**src/rtl/cache_nway.sv**
```systemverilog
// N-way set-associative write-back, write-allocate cache with tree pseudo-LRU,
// sitting between a 16-bit CPU port and a 128-bit line physical memory.
module cache_nway #(
    parameter int WAYS = 2,
    parameter int SETS = 8
) (
    input  logic         clk,
    input  logic         rst_n,
    input  logic [15:0]  mem_address,
    input  logic         mem_read,
    input  logic         mem_write,
    input  logic [1:0]   mem_byte_enable,
    input  logic [15:0]  mem_wdata,
    output logic [15:0]  mem_rdata,
    output logic         mem_resp,
    output logic [15:0]  pmem_address,
    output logic         pmem_read,
    output logic         pmem_write,
    output logic [127:0] pmem_wdata,
    input  logic [127:0] pmem_rdata,
    input  logic         pmem_resp
);
    localparam int OFFSET_W = 4;
    localparam int INDEX_W  = $clog2(SETS);
    localparam int TAG_W    = 16 - OFFSET_W - INDEX_W;
    localparam int WAY_W    = $clog2(WAYS);
    localparam int NODES    = WAYS - 1;

    typedef logic [WAY_W-1:0] way_t;
    typedef logic [NODES-1:0] plru_t;
    typedef enum logic [1:0] {IDLE, WRITEBACK, ALLOCATE} state_t;

    logic [127:0]      data_arr  [WAYS][SETS];
    logic [TAG_W-1:0]  tag_arr   [WAYS][SETS];
    logic [WAYS-1:0]   valid_arr [SETS];
    logic [WAYS-1:0]   dirty_arr [SETS];
    plru_t             plru_arr  [SETS];

    state_t              state, next_state;
    way_t                victim_q;
    logic [TAG_W-1:0]    miss_tag_q;
    logic [INDEX_W-1:0]  miss_index_q;

    logic [TAG_W-1:0]    req_tag;
    logic [INDEX_W-1:0]  req_index;
    logic [2:0]          req_word;
    logic                req;
    logic [WAYS-1:0]     hit_vec;
    logic                hit;
    way_t                hit_way;
    logic [WAYS-1:0]     set_valid;
    logic                inv_found;
    way_t                inv_way;
    way_t                miss_way;
    logic                victim_dirty;
    logic [127:0]        hit_line;
    logic [127:0]        merged_line;
    logic                latch_miss;
    logic                wb_done;
    logic                fill;
    logic                unused_addr_bit;

    // Mark every tree node on the way's path as pointing to the other subtree.
    function automatic plru_t plru_touch(input plru_t bits, input way_t way);
        plru_t res;
        int    node;
        int    dir;
        res  = bits;
        node = 0;
        for (int l = 0; l < WAY_W; l++) begin
            dir = (int'(way) >> (WAY_W - 1 - l)) & 1;
            res[WAY_W'(node)] = (dir == 0);
            node = 2 * node + 1 + dir;
        end
        return res;
    endfunction

    function automatic way_t plru_pick(input plru_t bits);
        int node;
        int way;
        int dir;
        node = 0;
        way  = 0;
        for (int l = 0; l < WAY_W; l++) begin
            dir  = bits[WAY_W'(node)] ? 1 : 0;
            way  = 2 * way + dir;
            node = 2 * node + 1 + dir;
        end
        return way_t'(way);
    endfunction

    assign req_tag         = mem_address[15 -: TAG_W];
    assign req_index       = mem_address[OFFSET_W +: INDEX_W];
    assign req_word        = mem_address[3:1];
    assign req             = mem_read | mem_write;
    assign unused_addr_bit = mem_address[0];

    for (genvar w = 0; w < WAYS; w++) begin : g_hit
        assign hit_vec[w] = valid_arr[req_index][w] && (tag_arr[w][req_index] == req_tag);
    end

    assign hit = |hit_vec;

    always_comb begin
        hit_way = '0;
        for (int w = 0; w < WAYS; w++) begin
            if (hit_vec[w]) hit_way = way_t'(w);
        end
    end

    // Descending scan so the lowest-index invalid way wins.
    always_comb begin
        set_valid = valid_arr[req_index];
        inv_found = 1'b0;
        inv_way   = '0;
        for (int w = WAYS - 1; w >= 0; w--) begin
            if (!set_valid[w]) begin
                inv_found = 1'b1;
                inv_way   = way_t'(w);
            end
        end
        miss_way = inv_found ? inv_way : plru_pick(plru_arr[req_index]);
    end

    assign victim_dirty = valid_arr[req_index][miss_way] & dirty_arr[req_index][miss_way];
    assign hit_line     = data_arr[hit_way][req_index];
    assign mem_rdata    = hit ? hit_line[{req_word, 4'h0} +: 16] : 16'h0000;

    always_comb begin
        merged_line = hit_line;
        if (mem_byte_enable[0]) merged_line[{req_word, 4'h0} +: 8] = mem_wdata[7:0];
        if (mem_byte_enable[1]) merged_line[{req_word, 4'h8} +: 8] = mem_wdata[15:8];
    end

    always_ff @(posedge clk or negedge rst_n) begin
        if (!rst_n) begin
            state        <= IDLE;
            victim_q     <= '0;
            miss_tag_q   <= '0;
            miss_index_q <= '0;
        end else begin
            state <= next_state;
            if (latch_miss) begin
                victim_q     <= miss_way;
                miss_tag_q   <= req_tag;
                miss_index_q <= req_index;
            end
        end
    end

    always_comb begin
        next_state   = state;
        mem_resp     = 1'b0;
        pmem_read    = 1'b0;
        pmem_write   = 1'b0;
        pmem_address = 16'h0000;
        pmem_wdata   = '0;
        latch_miss   = 1'b0;
        wb_done      = 1'b0;
        fill         = 1'b0;
        unique case (state)
            IDLE: begin
                if (req) begin
                    if (hit) begin
                        mem_resp = 1'b1;
                    end else begin
                        latch_miss = 1'b1;
                        next_state = victim_dirty ? WRITEBACK : ALLOCATE;
                    end
                end
            end
            WRITEBACK: begin
                pmem_write   = 1'b1;
                pmem_address = {tag_arr[victim_q][miss_index_q], miss_index_q, 4'h0};
                pmem_wdata   = data_arr[victim_q][miss_index_q];
                if (pmem_resp) begin
                    wb_done    = 1'b1;
                    next_state = req ? ALLOCATE : IDLE;
                end
            end
            ALLOCATE: begin
                pmem_read    = 1'b1;
                pmem_address = {miss_tag_q, miss_index_q, 4'h0};
                if (pmem_resp) begin
                    fill       = 1'b1;
                    next_state = IDLE;
                end
            end
            default: next_state = IDLE;
        endcase
    end

    always_ff @(posedge clk or negedge rst_n) begin
        if (!rst_n) begin
            for (int s = 0; s < SETS; s++) begin
                valid_arr[s] <= '0;
                dirty_arr[s] <= '0;
                plru_arr[s]  <= '0;
            end
        end else begin
            if (fill) begin
                valid_arr[miss_index_q][victim_q] <= 1'b1;
                dirty_arr[miss_index_q][victim_q] <= 1'b0;
                plru_arr[miss_index_q] <= plru_touch(plru_arr[miss_index_q], victim_q);
            end
            if (wb_done) dirty_arr[miss_index_q][victim_q] <= 1'b0;
            if (mem_resp) begin
                plru_arr[req_index] <= plru_touch(plru_arr[req_index], hit_way);
                if (mem_write) dirty_arr[req_index][hit_way] <= 1'b1;
            end
        end
    end

    // Line storage is never reset; only valid bits decide whether it is used.
    always_ff @(posedge clk) begin
        if (fill) begin
            data_arr[victim_q][miss_index_q] <= pmem_rdata;
            tag_arr[victim_q][miss_index_q]  <= miss_tag_q;
        end else if (mem_resp && mem_write) begin
            data_arr[hit_way][req_index] <= merged_line;
        end
    end

endmodule

```
**config.mk**
```make
export PLATFORM = asap7
export DESIGN_NAME = cache_nway
export DESIGN_NICKNAME = d
export VERILOG_FILES = /design/src/rtl/cache_nway.sv
export SDC_FILE = /design/constraint.sdc
export NUM_CORES = 2
export LEC_CHECK = 0
export ABC_AREA = 0
export BUFFER_PORTS_ARGS = -buffer_cell BUFx3_ASAP7_75t_R
export CAP_MARGIN = 20
export CORE_MARGIN = 1
export CORE_UTILIZATION = 45
export CORNER = TC
export DETAILED_ROUTE_END_ITERATION = 7
export GPL_ROUTABILITY_DRIVEN = 0
export PLACE_DENSITY = 0.6
export SETUP_SLACK_MARGIN = 15.0
export SLEW_MARGIN = 20
export SYNTH_ARGS = -nofsm -noshare
export SYNTH_HDL_FRONTEND = slang
export SYNTH_SLANG_ARGS = --single-unit
```
**constraint.sdc**
```tcl
# times in ps, capacitances in fF
create_clock -name clk -period 1701 [get_ports clk]
set_clock_uncertainty 5 [all_clocks]
set_input_delay 340.2 -clock clk [delete_from_list [all_inputs] [get_ports clk]]
set_output_delay 340.2 -clock clk [all_outputs]
set_load 2 [all_outputs]
```
==> metrics.txt <==
status complete, no violations; GR Layer Usage M2 0.428; TritonCTS clock tree done; Ports 330; cell mode on critical path OA211x2; detailed placement HPWL ~42 mm; worst skew pair latency between 100 and 150 ps; Total Wirelength ~73 mm; total grt overflow 0; Post-CTS Hold Buffers 0; Final Instance Area 1950 um^2; P per Cell Area about 4500 nW/um^2; DP Cell Count around 16000; Port-buffer cells 324; CP bufs+invs 4; worst rel slew slack 0.0962; post-synth cell types 52; final core occ 0.464; Avg Synthesized Cell Area about 0.12 um^2; Root Driver BUFx16f; clock-pin slew on the worst setup and hold paths about 16 ps; largest net degree at the start of global routing 164; M3 GRT Util 0.371; Via density 10.2; final net count between 15000 and 20000; GRT busiest layer M2; CTS resizes 0; Seq cells post-synth 2247; post-route minimum period between 1500 and 2000 ps; Non-Filler Instances approximately 16000; Post-CTS Setup Inserts 0; post-synthesis cell count around 16000; startpoint types input port; final number of hold-violating endpoints 0; element type at the critical path end output pin; Cell Area, Synth 1890 um^2; Critical Path AT 1245 ps; Max Freq 629 MHz; leakage power between 1.5 and 2 uW; CTS buffer count ~140; routed len/inst approximately 4.6 um; period utilisation layout 0.935; total power between 8000 and 9000 uW; Worst VDD drop 0.00204 V; die height approximately 67 um; max-slew violation count 0; Setup Viol. Count Final 0; chip width between 60 and 70 um; RSZ-0062 raised after global routing no; DRC Markers 0; most common cell after layout, fill and taps aside NAND2x1; crit path max-delay cell type NAND2x2; max incr delay on CP between 100 and 150 ps; required time of the critical path about 1400 ps; Syn. warnings 1; First-pass DRT Iterations 6; layout overhead on the synthesized area 2.93%; worst slew pin tran about 290 ps; initial drt markers slightly below 4000; worst path cell trace BUFx8, NAND2x2, OA222x2, AND3x1, AO211x2, OR5x1, BUFx3, BUFx6f, NAND2x1, OA211x2, OR5x1, OR3x1, OA211x2, OR3x1, OA211x2, BUFx3; CP max FO 71; FF-to-FF setup slack between 600 and 700 ps; async set-or-reset flop fraction in the synthesized netlist 0.0245; Core Footprint ~4200 um^2; vias post-DR around 160k; Crit Path Category in -> out; CTS max path bufs 4; H-tree depth 4; CTS Sinks between 2000 and 2500; setup TNS 0 ps; vias in the first global route about 130k; # diodes 0; layout cell share with drive strength beyond 1 0.375; Synth Flop Type DFFHQNx1; Die ar. about 4500 um^2; M4 Use GR 0.0696; placed cell areas approximately 1900 um^2; global-route wire length before repair just under 100 mm; Max Cap Violations 0; Routed Antenna Nets 0; worst min-delay path class reg -> reg; sequential area share after synthesis 0.348; commonest cells after routing, fill and taps aside NAND2x1 (3175), OA21x2 (2606), DFFHQNx1 (2192), OA211x2 (1368), INVx1 (1104); # rows 240; Starting Density 0.451; top cell family by delay on the critical path simple AND/OR/NAND/NOR gates; Total Routing Usage GR 0.186
==> routing by layer <==
layer / vias up / share of wire / routed length, um
M6: 24 / 0.00073 / 54
M1: 52600 / - / -
M2: 92000 / 0.34 / 24700
M3: 15600 / 0.46 / 34100
M4: 1685 / 0.16 / 11900
M5: 79 / 0.037 / 2700
M7: - / 0.0012 / 89
==> power by group <==
| group | switching (uW) | total (uW) | leakage (uW) | internal, uW |
|---|---|---|---|---|
| combinational | 1830 | 3880 | 1.20 | 2050 |
| sequential | 569 | 3310 | 0.502 | 2740 |
| clock | 621 | 1580 | 0.119 | 956 |
| total | 3020 | 8770 | 1.82 | 5740 |
==> Yosys cell counts (all sizes together) (145+ instances only) <==
library cell / count / area, um^2
AOI21: 230 / 26.8
OA21: 2606 / 266
NAND2: 3177 / 278
AO21: 1010 / 89.0
NOR2: 145 / 12.7
AND2: 501 / 43.9
DFFHQN: 2192 / 639
INV: 1111 / 48.7
OR3: 596 / 52.1
OA211: 1368 / 160
AO221: 228 / 33.2
BUF: 1551 / 118
==> logic make-up (layout without fill, tap and decap cells) <==
kind of cell	Yosys count	in the layout	share of synthesized area
xor gates and xnor gates	9	9	0.000762
DFF	2247	2247	0.348
AOI/OAI and AO/OA	5797	5797	0.330
and+or+nand+nor	4967	4967	0.233
other	2	59	0.0000462
buffers and inverters	2662	2008	0.0879
==> area by class of cell <==
class | count | area (um^2)
Clock buffer | 216 | 72.7
Fill cell | 21700 | 2250
Inverter | 1111 | 48.9
Multi-Input combinational cell | 10800 | 1070
Tap cell | 722 | 21.1
Timing Repair Buffer | 655 | 73.4
Clock inverter | 26 | 3.37
Tie cell | 59 | 2.58
Sequential cell | 2247 | 660
==> stage by stage <==
stage / setup WS, ps / hold WS [ps]
after CTS: 167 / 52.9
after detailed placement: 167 / 52.7
after global routing: 113 / 53.9
after global placement: 158 / 52.4
after floorplan: 510 / 51.1
final: 110 / 53.1
==> path summary, 6_finish.rpt <==
path,depth (start not counted),endpoint,startpoint
max in group asynchronous,1,plru_arr[4],rst_n
hold / removal,1,valid_arr[13],valid_arr[13]
hold reg to reg,1,valid_arr[13],valid_arr[13]
min in group asynchronous,1,miss_tag_q[5],rst_n
setup reg to reg,9,data_arr[0][864],miss_index_q[0]
setup / recovery,16,mem_rdata[11],mem_address[4]
==> sequential cells by signal, summed over array words and instances, names as in the netlist <==
name,cells
data_arr,2048
state,2
tag_arr,144
miss_tag_q,9
miss_index_q,3
plru_arr,8
valid_arr,16
victim_q,1
dirty_arr,16
Power figures use the tool's default switching activity.
